### src/rtl/sync_mod_counter_pkg.sv
// Shared definitions for the synchronous modulo-N counter.
//   DIR_UP / DIR_DN : encodings of the up_dn direction input.
//   clamp_load      : maps an out-of-range load value onto MODULUS-1.
package counter_pkg;

    localparam logic DIR_UP = 1'b1;
    localparam logic DIR_DN = 1'b0;

    function automatic int unsigned clamp_load(input int unsigned val,
                                               input int unsigned modulus);
        return (val < modulus) ? val : (modulus - 1);
    endfunction

endpackage

### src/rtl/sync_mod_counter_if.sv
// Control/status bundle of sync_mod_counter.
//   en, up_dn, load, load_val : controls, driven by the master.
//   q, tc, wrap               : count and status, driven by the counter (slave).
interface sync_mod_counter_if #(
    parameter int unsigned WIDTH = 4
);

    logic             en;
    logic             up_dn;
    logic             load;
    logic [WIDTH-1:0] load_val;
    logic [WIDTH-1:0] q;
    logic             tc;
    logic             wrap;

    modport master (
        output en, up_dn, load, load_val,
        input  q, tc, wrap
    );

    modport slave (
        input  en, up_dn, load, load_val,
        output q, tc, wrap
    );

endinterface

### src/rtl/sync_dff_reg.sv
// Rising-edge register with synchronous active-high reset and a load enable.
//   clk   : clock
//   reset : synchronous reset to RESET_VAL; it takes priority over en
//   en    : when high, d is captured; otherwise the register holds
//   d     : next value
//   q     : registered value
module sync_dff_reg #(
    parameter int unsigned      WIDTH     = 1,
    parameter logic [WIDTH-1:0] RESET_VAL = '0
) (
    input  logic             clk,
    input  logic             reset,
    input  logic             en,
    input  logic [WIDTH-1:0] d,
    output logic [WIDTH-1:0] q
);

    logic [WIDTH-1:0] state_q, state_d;

    always_comb begin
        state_d = state_q;
        if (en) begin
            state_d = d;
        end
    end

    always_ff @(posedge clk) begin
        if (reset) begin
            state_q <= RESET_VAL;
        end else begin
            state_q <= state_d;
        end
    end

    assign q = state_q;

endmodule

### src/rtl/sync_mod_counter.sv
// Synchronous modulo-MODULUS up/down counter with parallel load.
//   clk   : clock; all state changes on its rising edge
//   reset : synchronous active-high reset (q = RESET_VAL, wrap = 0)
//   bus   : slave side of sync_mod_counter_if
//     en, up_dn, load, load_val : count enable, direction (1 = up), load, load value
//     q    : registered count
//     tc   : combinational terminal count, meant to drive en of a cascaded stage
//     wrap : registered one-cycle pulse in the cycle after a wrap-around
// Priority on each edge: reset > load > en.
// Optional build macro SYNC_MOD_COUNTER_SATURATE_EN: hold at the limits instead of
// wrapping; wrap is then always 0 while tc still flags the limit.
module sync_mod_counter
    import counter_pkg::*;
#(
    parameter int unsigned WIDTH     = 4,
    parameter int unsigned MODULUS   = 16,
    parameter int unsigned RESET_VAL = 0
) (
    input  logic              clk,
    input  logic              reset,
    sync_mod_counter_if.slave bus
);

    // One extra bit so that MODULUS = 2**WIDTH is representable.
    localparam logic [WIDTH:0] ModExt = (WIDTH + 1)'(MODULUS);
    localparam logic [WIDTH:0] OneExt = (WIDTH + 1)'(1);
    localparam logic [WIDTH:0] MaxExt = ModExt - OneExt;

    logic [WIDTH-1:0] q_q, q_d;
    logic             wrap_q, wrap_d;
    logic [WIDTH:0]   q_ext;
    logic [WIDTH:0]   nxt_ext;
    logic             q_en;

    assign q_ext = {1'b0, q_q};
    assign q_en  = bus.load | bus.en;

    always_comb begin
        nxt_ext = q_ext;
        wrap_d  = 1'b0;
        if (bus.load) begin
            nxt_ext = (WIDTH + 1)'(clamp_load(32'(bus.load_val), MODULUS));
        end else if (bus.en) begin
            if (q_ext >= ModExt) begin
                // Unreachable by construction; recover to a legal count.
                nxt_ext = '0;
            end else if (bus.up_dn == DIR_UP) begin
                if (q_ext == MaxExt) begin
`ifdef SYNC_MOD_COUNTER_SATURATE_EN
                    nxt_ext = MaxExt;
`else
                    nxt_ext = '0;
                    wrap_d  = 1'b1;
`endif
                end else begin
                    nxt_ext = q_ext + OneExt;
                end
            end else begin
                if (q_ext == '0) begin
`ifdef SYNC_MOD_COUNTER_SATURATE_EN
                    nxt_ext = '0;
`else
                    nxt_ext = MaxExt;
                    wrap_d  = 1'b1;
`endif
                end else begin
                    nxt_ext = q_ext - OneExt;
                end
            end
        end
        q_d = nxt_ext[WIDTH-1:0];
    end

    sync_dff_reg #(
        .WIDTH     (WIDTH),
        .RESET_VAL (WIDTH'(RESET_VAL))
    ) u_q_reg (
        .clk   (clk),
        .reset (reset),
        .en    (q_en),
        .d     (q_d),
        .q     (q_q)
    );

    // Always enabled so the pulse self-clears after one cycle.
    sync_dff_reg #(
        .WIDTH     (1),
        .RESET_VAL (1'b0)
    ) u_wrap_reg (
        .clk   (clk),
        .reset (reset),
        .en    (1'b1),
        .d     (wrap_d),
        .q     (wrap_q)
    );

    assign bus.q    = q_q;
    assign bus.wrap = wrap_q;
    assign bus.tc   = bus.en & ~bus.load & ~reset &
                      ((bus.up_dn == DIR_DN) ? (q_ext == '0) : (q_ext == MaxExt));

endmodule
### src/flat_wrapper.sv
// flat-port wrapper written by rule: the top's interface ports become plain ports
module sync_mod_counter_flat import counter_pkg::*;
#(
    parameter int unsigned WIDTH     = 4,
    parameter int unsigned MODULUS   = 16,
    parameter int unsigned RESET_VAL = 0
)
  (clk, reset, bus_en, bus_up_dn, bus_load, bus_load_val, bus_q, bus_tc, bus_wrap);
  sync_mod_counter_if #(.WIDTH(WIDTH)) bus_i ();
  input  logic clk;
  input  logic reset;
  input wire logic [$bits(bus_i.en)-1:0] bus_en;
  input wire logic [$bits(bus_i.up_dn)-1:0] bus_up_dn;
  input wire logic [$bits(bus_i.load)-1:0] bus_load;
  input wire logic [$bits(bus_i.load_val)-1:0] bus_load_val;
  output wire logic [$bits(bus_i.q)-1:0] bus_q;
  output wire logic [$bits(bus_i.tc)-1:0] bus_tc;
  output wire logic [$bits(bus_i.wrap)-1:0] bus_wrap;
  assign bus_i.en = bus_en;
  assign bus_i.up_dn = bus_up_dn;
  assign bus_i.load = bus_load;
  assign bus_i.load_val = bus_load_val;
  assign bus_q = bus_i.q;
  assign bus_tc = bus_i.tc;
  assign bus_wrap = bus_i.wrap;
  sync_mod_counter #(.WIDTH(WIDTH), .MODULUS(MODULUS), .RESET_VAL(RESET_VAL)) u_core (.clk(clk), .reset(reset), .bus(bus_i));
endmodule
### config.mk
export PLATFORM = asap7
export DESIGN_NAME = sync_mod_counter_flat
export DESIGN_NICKNAME = d
export VERILOG_FILES = /design/src/rtl/sync_mod_counter_pkg.sv /design/src/rtl/sync_mod_counter_if.sv /design/src/rtl/sync_dff_reg.sv /design/src/rtl/sync_mod_counter.sv /design/src/flat_wrapper.sv
export SDC_FILE = /design/constraint.sdc
export NUM_CORES = 1
export LEC_CHECK = 0
export ABC_AREA = 0
export BUFFER_PORTS_ARGS = -buffer_cell BUFx2_ASAP7_75t_R
export CAP_MARGIN = 20
export CORE_AREA = 1.5 1.5 5.6 5.8
export CORNER = BC
export DETAILED_ROUTE_END_ITERATION = 10
export DIE_AREA = 0 0 7.1 7.3
export HOLD_SLACK_MARGIN = 8.0
export SLEW_MARGIN = 40
export SYNTH_ARGS = -nofsm -noshare
export SYNTH_HDL_FRONTEND = slang
export SYNTH_SLANG_ARGS = --single-unit
### constraint.sdc
# times in ps, capacitances in fF
create_clock -name clk -period 165 [get_ports clk]
set_clock_uncertainty 15 [all_clocks]
set_input_delay 16.5 -clock clk [delete_from_list [all_inputs] [get_ports clk]]
set_output_delay 16.5 -clock clk [all_outputs]
set_load 10 [all_outputs]
==> qor.yml, run 1 <==
cells_and_area:
  final_util: 0.527
  diodes: 0
  area_growth_pct: 62.0
  drive_above_1_share: 0.716
  regArea_um2: 1.47
  layout.nets: 84
  multi_input_area_um2: 3.44
  finalInstanceArea_um2: 8.65
  fill_cells: 109
detailed_routing:
  vias_per_cell: 5.00
  wl_um: 125
  dr.pass1.iters: 1
  route.detailed.drc: 0
  first_iter_violations: 0
  ant_nets: 0
  num_vias: 520
  avgRoutedWirePerCell_um: 1.20
critical_path:
  endpoint_kind: "output pin"
  cp_data_required_time_ps: 134
  arrival_ps: 174
  crit_type: "reg2out"
  start_kind: "register"
  r2r_cells: 5
  crit_fanout: 4
grt:
  grt_start_max_net_pins: 9
  grtUsageTotal: 0.0327
  grt_pass1_vias: 466
  grt_overflow_total: 0
  grt_pass1_wl_um: 203
status:
  failed_checks: "setup timing"
  status: "finished, violations left"
clock_network:
  htree_num_levels: 1
  ctsLongestPathBuffers: 2
  clockRootBuffer: "BUFx2"
  cts.sinks: 5
  clk_latency_ps: 26
  cts_buffers: 3
  path_clk_slew_ps: 9
  cts_tree: "built"
synth:
  yosys.area.top_type: "DFFHQNx1"
  yosysMostFrequentCell: "AND4x2"
  synth_warnings: 1
  netlist-cell-type-count: 19
  synth_seq_area_share: 0.273
  synth.cell_area_um2: 5.34
  ys_seq_elements: 5
  syn-num-nets: 53
  synth_cells: 44
  async_flop_share: 0
  synth_top_area_share: 0.273
  synth.avg_cell_area_um2: 0.121
  synthFlopType: "DFFHQNx1"
  netlist_top_cells_count: "AND4x2, DFFHQNx1, INVx1"
  synth_area_leaders: "DFFHQNx1, AND4x2, AND2x2, OR3x1, NOR3x1"
floorplanning:
  die_h_um: 7.30
  io_pins: 15
  start_util: 0.325
  fp.dieW_um: 7.10
  core_um2: 16.4
  num_rows: 15
  die_area_um2: 51.8
power_and_ir_drop:
  pwr_density_cell_nw_per_um2: 19800
  p_leak_uw: 0.00583
  intPower_uw: 116
  seq_power_share: 0.319
  power_switching_uw: 55.6
  p_sw_frac: 0.324
  finalPower_uw: 172
  peakVddDrop_mv: 4.70
  comb_power_share: 0.382
  clkPwrFrac: 0.299
sta:
  period_needed_ps: 206
  worst_slack_ps: -40.8
  slew_headroom: 0.887
  rsz0062_at_grt: "yes"
  hold_viol: 0
  max_freq_ghz: 4.86
  setup_viol: 2
  min_period_over_period: 1.25
  worst_slew_pin_slew_ps: 36.1
  finalMaxSlewViolations: 0
placed_design:
  place_area_um2: 7.96
  place.port_buffers: 14
  gp_congestion: 0.490
  dp.final_hpwl_um: 101
worst_hold_path:
  hp-class: "in2reg"
  hold_depth: 3
flow_run:
  maxCapViolations: 0
worst paths after layout:
check | startpoint | endpoint | slack, ps
max | u_core.u_q_reg.q[0]$_SDFFE_PP0P_ | bus_tc | -41
min | bus_en | u_core.u_wrap_reg.q$_SDFF_PP0_ | 9
max reg2reg | u_core.u_q_reg.q[0]$_SDFFE_PP0P_ | u_core.u_q_reg.q[1]$_SDFFE_PP0P_ | -4
min reg2reg | u_core.u_q_reg.q[3]$_SDFFE_PP0P_ | u_core.u_wrap_reg.q$_SDFF_PP0_ | 46
stage by stage:
stage | hold slack, ps | cells | TNS, ps | setup slack [ps]
floorplan | 12.6 | 44 | -31.6 | -24.9
global placement | 31.5 | 96 | -26.5 | -17.4
detailed placement | 31.6 | 96 | -28.0 | -18.7
CTS | 8.39 | 104 | -42.8 | -39.0
global route | 8.79 | 104 | -49.4 | -43.8
finish | 8.72 | 104 | -45.2 | -40.8
layer usage:
metal,up-vias,wire length [um],part of all wire,track usage
M3,29,53,0.42,0.0567
M5,0,5,0.040,0.0178
M7,-,0,0,0
M1,214,-,-,-
M2,267,53,0.42,0.0645
M4,10,11,0.088,0.0227
M6,0,0,0,0
critical path, stage by stage (launching register included):
cell,delay [ps]
DFFHQNx2,49
INVx4,8
AND4x2,27
OA21x2,17
AND4x2,27
BUFx6f,17
registers in the layout, indices dropped and copies added (netlist names):
name and count:
u_core.u_wrap_reg.q 1, u_core.u_q_reg.q 4
logic make-up (layout without fill, tap and decap cells):
family,Yosys count,after routing,share of synthesized area
DFF,5,5,0.273
buffers and inverters,8,38,0.0820
AOI/OAI and AO/OA,6,6,0.117
xor gates and xnor gates,4,4,0.120
and+or+nand+nor,21,21,0.407
cell type report:
cell class                      count  share of cell area
Timing Repair Buffer               26               0.245
Sequential cell                     5               0.170
Tap cell                           30               0.101
Inverter                            8              0.0523
Multi-Input combinational cell     31               0.398
Clock buffer                        4              0.0337
layout by cell type, fill, tap and decap left out, types with 2 or more instances in the layout:
master and count:
BUFx2 19, BUFx3 10, AND4x2 6, INVx1 5, AND2x2 4, OR3x1 4, DFFHQNx1 4, OA21x2 3
INVx3 2, XOR2x2 2, XNOR2x2 2, NOR3x1 2, AND3x1 2
power groups by stage:
| stage | sequential (uW) | clock (uW) | combinational [uW] |
|---|---|---|---|
| after floorplan | 56.6 | 0 | 40.5 |
| after global placement | 55.9 | 0 | 62.0 |
| after detailed placement | 56.0 | 0 | 62.0 |
| after CTS | 54.9 | 51.7 | 65.6 |
| after global routing | 55.1 | 53.8 | 67.6 |
| final | 54.8 | 51.3 | 65.5 |
repair_timing:
item | in CTS | in global routing
setup endpoints to repair | 2 | 2
hold buffers | 2 | 0
setup buffers | 2 | 0
pin swaps | 1 | 0
endpoints found under the hold margin | 2 | 0
gates cloned | 0 | 0
resized for setup | 3 | 0
Note: power is estimated with default switching activity, not from simulation.
==> inputs of run 2 (changes only) <==
Clock period 165 ps to 180 ps, I/O delays scaled along.
==> run 2 against run 1 <==
  * Register-to-register slack gained 15 ps
  * Power shrank 11%
  * Flip-flop and latch count stayed put
  * Global-route usage shrank 0.28 points
  * Setup slack better by 14 ps
  * Worst hold slack improved by 1.1 ps
  * The run still ends with setup timing unresolved
  * Critical endpoint unchanged
  * Critical path type unchanged
  * Core utilization fell by 2.1 points
==> qor.yml, run 2 (synthesized netlist as in run 1, its figures left out) <==
grt:
  grt_overflow_total: 0  # unchanged
  grtUsageTotal: 0.0299  # -0.00283
  grt_start_max_net_pins: 9  # unchanged
  grt_pass1_vias: 449  # -3.6%
  grt_pass1_wl_um: 188  # -7.4%
critical_path:
  cp_data_required_time_ps: 147  # +13 ps
  crit_chain: "INVx4 > AND4x2 > OA21x2 > AND4x2 > BUFx6f"
  crit_fanout: 4  # unchanged
  start_kind: "register"
  slowest_stage: "DFFHQNx2"
  crit_path_frequent_cell: "AND4x2"
  crit_type: "reg2out"
  endpoint_kind: "output pin"
  slowest_delay_ps: 49  # about the same
  arrival_ps: 173  # about the same
cells_and_area:
  finalInstanceArea_um2: 8.30  # -4.0%
  final_cell_mix: "BUFx2, AND4x2, BUFx3"
  diodes: 0  # unchanged
  drive_above_1_share: 0.700  # -0.0162
  largest_register_ffs: 4  # unchanged
  layout_commonest_cell: "BUFx2"
  area_growth_pct: 55.5
  final_util: 0.506  # -0.0213
  layout.nets: 80  # -4.8%
  instances_no_fill: 100  # -3.8%
placed_design:
  dp.cells: 94  # -2.1%
  dp.final_hpwl_um: 95.8  # -5.0%
  place.port_buffers: 14  # unchanged
  place_ws_ps: -4.33  # +14.4 ps
  gp_congestion: 0.479  # -2.2%
  place_area_um2: 7.79  # -2.2%
clock_network:
  clockRootBuffer: "BUFx2"
  clk_latency_ps: 26  # about the same
  cts_setup_buffers: 0  # -2
  cts.sinks: 5  # unchanged
  cts_tree: "built"
  cts_buffers: 3  # unchanged
  ctsLongestPathBuffers: 2  # unchanged
  htree_num_levels: 1  # unchanged
  path_clk_slew_ps: 9  # about the same
sta:
  worst_slack_ps: -26.4  # +14.3 ps
  rsz0062_at_grt: "yes"
  period_needed_ps: 206
  setup_viol: 1  # -1
  max_freq_ghz: 4.84
  hold_viol: 0  # unchanged
  slew_headroom: 0.889  # +0.00130
  min_period_over_period: 1.15
  worst_slew_pin_slew_ps: 35.6  # -0.416 ps
  finalMaxSlewViolations: 0  # unchanged
  timing.hold.ws_ps: 9.83  # +1.11 ps
status:
  status: "finished, violations left"
  failed_checks: "setup timing"
floorplanning:
  start_util: 0.325  # unchanged
  io_pins: 15  # unchanged
  die_area_um2: 51.8  # unchanged
  num_rows: 15  # unchanged
  fp.dieW_um: 7.10  # unchanged
  die_h_um: 7.30  # unchanged
  core_um2: 16.4  # unchanged
worst_hold_path:
  hp-class: "in2reg"
power_and_ir_drop:
  peakVddDrop_mv: 3.15  # -33%
  pwr_density_cell_nw_per_um2: 18500  # -6.8%
  p_leak_uw: 0.00549  # -5.8%
flow_run:
  maxCapViolations: 0  # unchanged
detailed_routing:
  ant_nets: 0  # unchanged
  wl_um: 116  # -7.2%
  route.detailed.drc: 0  # unchanged
  avgRoutedWirePerCell_um: 1.16  # -3.5%
  vias_per_cell: 4.82  # -3.6%
  route.m3.wl_um: 47  # -11%
  num_vias: 482  # -7.3%
  dr_wl_m4_um: 8  # -27%
  first_iter_violations: 5  # +5
  dr.pass1.iters: 2  # +1
  wl_m2_um: 52  # -1.9%
run 2: changes by cell type in the layout (fill, tap and decap cells not counted):
cell	change
BUFx3	-4
run 2: area by class of cell:
type	instances	area, um^2
fill	104	8.11
sequential	5	1.47
clock buffer	4	0.292
timing repair buffer	22	1.76
multi-input combinational	31	3.44
tap	30	0.875
inverter	8	0.452
run 2: what timing repair did:
action	CTS	global route
hold endpoints to repair	2	0
hold buffers	2	0
pin swaps	1	1
gates resized for setup	3	0
setup endpoints to repair	1	1
run 2: critical path, delay by kind of cell, from the launching register on:
kind | cells | cell delay, ps
simple gates | 2 | 54
buf+inv | 2 | 25
compound gates | 1 | 17
flops | 1 | 49
run 2: metrics by stage:
stage               power [uW]  TNS (ps)
floorplan                 89.0     -11.4
global placement           106     -3.87
detailed placement         106     -4.33
CTS                        155     -26.0
global route               158     -29.7
finish                     153     -26.4
run 2: worst paths after layout:
path                                     from                               end  slack [ps]  depth (start not counted)
min reg2reg  u_core.u_q_reg.q[3]$_SDFFE_PP0P_    u_core.u_wrap_reg.q$_SDFF_PP0_          51                          2
max reg2reg  u_core.u_q_reg.q[0]$_SDFFE_PP0P_  u_core.u_q_reg.q[1]$_SDFFE_PP0P_          11                          5
max          u_core.u_q_reg.q[0]$_SDFFE_PP0P_                            bus_tc         -26                          5
min                                    bus_en    u_core.u_wrap_reg.q$_SDFF_PP0_          10                          3
run 2: power breakdown:
group	switching (uW)	total [uW]	internal, uW
combinational	27.6	55.5	27.8
clock	18.1	47.2	29.1
sequential	4.37	50.7	46.3
total	50.1	153	103
run 2: routing by layer:
layer  share of wire  vias up  global-route usage
M7                 0        -                   0
M6                 0        0                   0
M5             0.060        0              0.0221
M4             0.069       10              0.0170
M3              0.41       24              0.0467
M2              0.45      242              0.0631
M1                 -      206                   -
==> inputs of run 3 (changes only) <==
Settings changed: BUFFER_PORTS_ARGS -buffer_cell BUFx2_ASAP7_75t_R to -buffer_cell BUFx3_ASAP7_75t_R, CTS_CLUSTER_SIZE set to 20.
==> run 3 against run 2 <==
  * The flow still finishes with violations (setup timing)
  * Power up 3.6%
  * Routed wire length up 7.8%
  * Critical path depth unchanged
  * Count of clock-buffer cells in the layout unchanged
  * Via count up 1.7%
  * Critical path type unchanged
  * Highest routed layer unchanged
  * Maximum frequency up 0.65%
  * Largest cell class unchanged
==> qor.yml, run 3 (synthesized netlist as in run 1, its figures left out) <==
status:
  status: "finished, violations left"
  failed_checks: "setup timing"
power_and_ir_drop:
  comb_power_share: 0.385  # +0.023
  peakVddDrop_mv: 3.64  # +15%
  pwr_density_cell_nw_per_um2: 18200  # -1.6%
  p_sw_frac: 0.321  # -0.00527
  seq_power_share: 0.319  # -0.011
  p_leak_uw: 0.00601  # +9.5%
  clkPwrFrac: 0.296  # -0.012
  power_switching_uw: 51.1  # +1.9%
  intPower_uw: 108  # +4.4%
detailed_routing:
  route.m3.wl_um: 52  # +11%
  first_iter_violations: 20  # +15
  topRoutingLayerUsed: "M5"
  vias_per_cell: 4.76  # -1.3%
  wl_m2_um: 56  # +7.7%
  dr.pass1.iters: 2  # unchanged
  avgRoutedWirePerCell_um: 1.21  # +4.6%
  ant_nets: 0  # unchanged
  num_vias: 490  # +1.7%
  dr_wl_m4_um: 9  # +13%
  route.detailed.drc: 0  # unchanged
  wl_um: 125  # +7.8%
grt:
  grt_pass1_vias: 485  # +8.0%
  grt_overflow_total: 0  # unchanged
  grt_pass1_wl_um: 205  # +9.0%
  grt_start_max_net_pins: 9  # unchanged
  grtUsageTotal: 0.0324  # +0.00257
floorplanning:
  fp.dieW_um: 7.10  # unchanged
  start_util: 0.325  # unchanged
  io_pins: 15  # unchanged
  die_area_um2: 51.8  # unchanged
  die_h_um: 7.30  # unchanged
  num_rows: 15  # unchanged
  core_um2: 16.4  # unchanged
clock_network:
  ctsLongestPathBuffers: 2  # unchanged
  cts_tree: "built"
  path_clk_slew_ps: 9  # about the same
  cts_buffers: 3  # unchanged
  htree_num_levels: 1  # unchanged
  clk_latency_ps: 26  # about the same
  clockRootBuffer: "BUFx2"
  cts.sinks: 5  # unchanged
sta:
  timing.hold.ws_ps: 11.5  # +1.68 ps
  min_period_over_period: 1.14  # -0.00736
  hold_viol: 0  # unchanged
  max_freq_ghz: 4.88  # +0.65%
  period_needed_ps: 205  # -1.32 ps
  finalMaxSlewViolations: 0  # unchanged
  worst_slew_pin_slew_ps: 38.7  # +3.09 ps
  slew_headroom: 0.879  # -0.00966
  setup_tns_ps: -25.1  # +1.32 ps
  rsz0062_at_grt: "yes"
  setup_viol: 1  # unchanged
  worst_slack_ps: -25.1  # +1.32 ps
cells_and_area:
  final_cell_mix: "BUFx3, BUFx2, AND4x2"
  layout_commonest_cell: "BUFx3"
  largest_register_ffs: 4  # unchanged
  layout.nets: 83  # +3.8%
  area_growth_pct: 63.7
  fill_cells: 103  # -0.96%
  diodes: 0  # unchanged
  drive_above_1_share: 0.712  # +0.0123
  regArea_um2: 1.47  # unchanged
  multi_input_area_um2: 3.44  # unchanged
critical_path:
  start_kind: "register"
  crit_chain: "INVx3 > AND4x2 > OA21x2 > AND4x2 > BUFx6f"
  endpoint_kind: "output pin"
  crit_type: "reg2out"
  cp_data_required_time_ps: 147  # about the same
  arrival_ps: 172  # about the same
  slowest_stage: "DFFHQNx1"
  slowest_delay_ps: 47  # -2 ps
  crit_fanout: 4  # unchanged
  crit_path_frequent_cell: "AND4x2"
placed_design:
  dp.final_hpwl_um: 98.8  # +3.1%
  place.port_buffers: 14  # unchanged
  gp_congestion: 0.476  # -0.73%
worst_hold_path:
  hp-class: "in2reg"
flow_run:
  maxCapViolations: 0  # unchanged
-- run 3: cell type report --
cell class,count,share of cell area
repair buffers,25,0.252
well taps,30,0.100
multi-input cells,31,0.394
clock buffers,4,0.0334
inverters,8,0.0518
flip-flops and latches,5,0.169
-- run 3: power by group through the flow --
stage	registers, uW	logic [uW]	clock network (uW)
floorplan	51.9	37.1	0
global placement	51.6	57.5	0
detailed placement	51.6	57.4	0
CTS	50.7	60.2	48.0
global route	50.8	63.1	50.0
finish	50.6	61.1	47.1
-- run 3: critical path, delay by kind of cell, from the launching register on --
family          cells  cell delay, ps
compound gates      1              17
buf+inv             2              25
flops               1              47
simple gates        2              54
-- run 3: path summary, 6_finish.rpt --
check / to / start / slack (ps) / cells past startpoint
max reg2reg: u_core.u_q_reg.q[1]$_SDFFE_PP0P_ / u_core.u_q_reg.q[0]$_SDFFE_PP0P_ / 10 / 5
min: u_core.u_wrap_reg.q$_SDFF_PP0_ / reset / 12 / 3
max: bus_tc / u_core.u_q_reg.q[1]$_SDFFE_PP0P_ / -25 / 5
min reg2reg: u_core.u_wrap_reg.q$_SDFF_PP0_ / u_core.u_q_reg.q[3]$_SDFFE_PP0P_ / 52 / 2
-- run 3: repair_timing --
item	4_1_cts	5_1_grt
endpoints found under the setup margin	1	1
pin swaps	1	0
setup buffers	1	1
hold buffers	3	0
hold endpoints to repair	3	0
resized for setup	2	0
-- run 3: routing by layer --
layer / vias up / GRT usage
M3: 18 / 0.0561
M1: 212 / -
M6: 0 / 0
M7: - / 0
M2: 250 / 0.0647
M5: 0 / 0.0136
M4: 10 / 0.0260
-- run 3: metrics by stage --
step                 util  cells  setup WS [ps]  total power, uW  cell area (um^2)
global placement    0.487     94          0.730              109              7.99
detailed placement  0.487     94          0.527              109              7.99
global route        0.532    103          -28.5              164              8.73
floorplan               -     44          -11.4             89.0              5.37
CTS                 0.527    102          -24.8              159              8.65
finish              0.532    103          -25.1              159              8.73
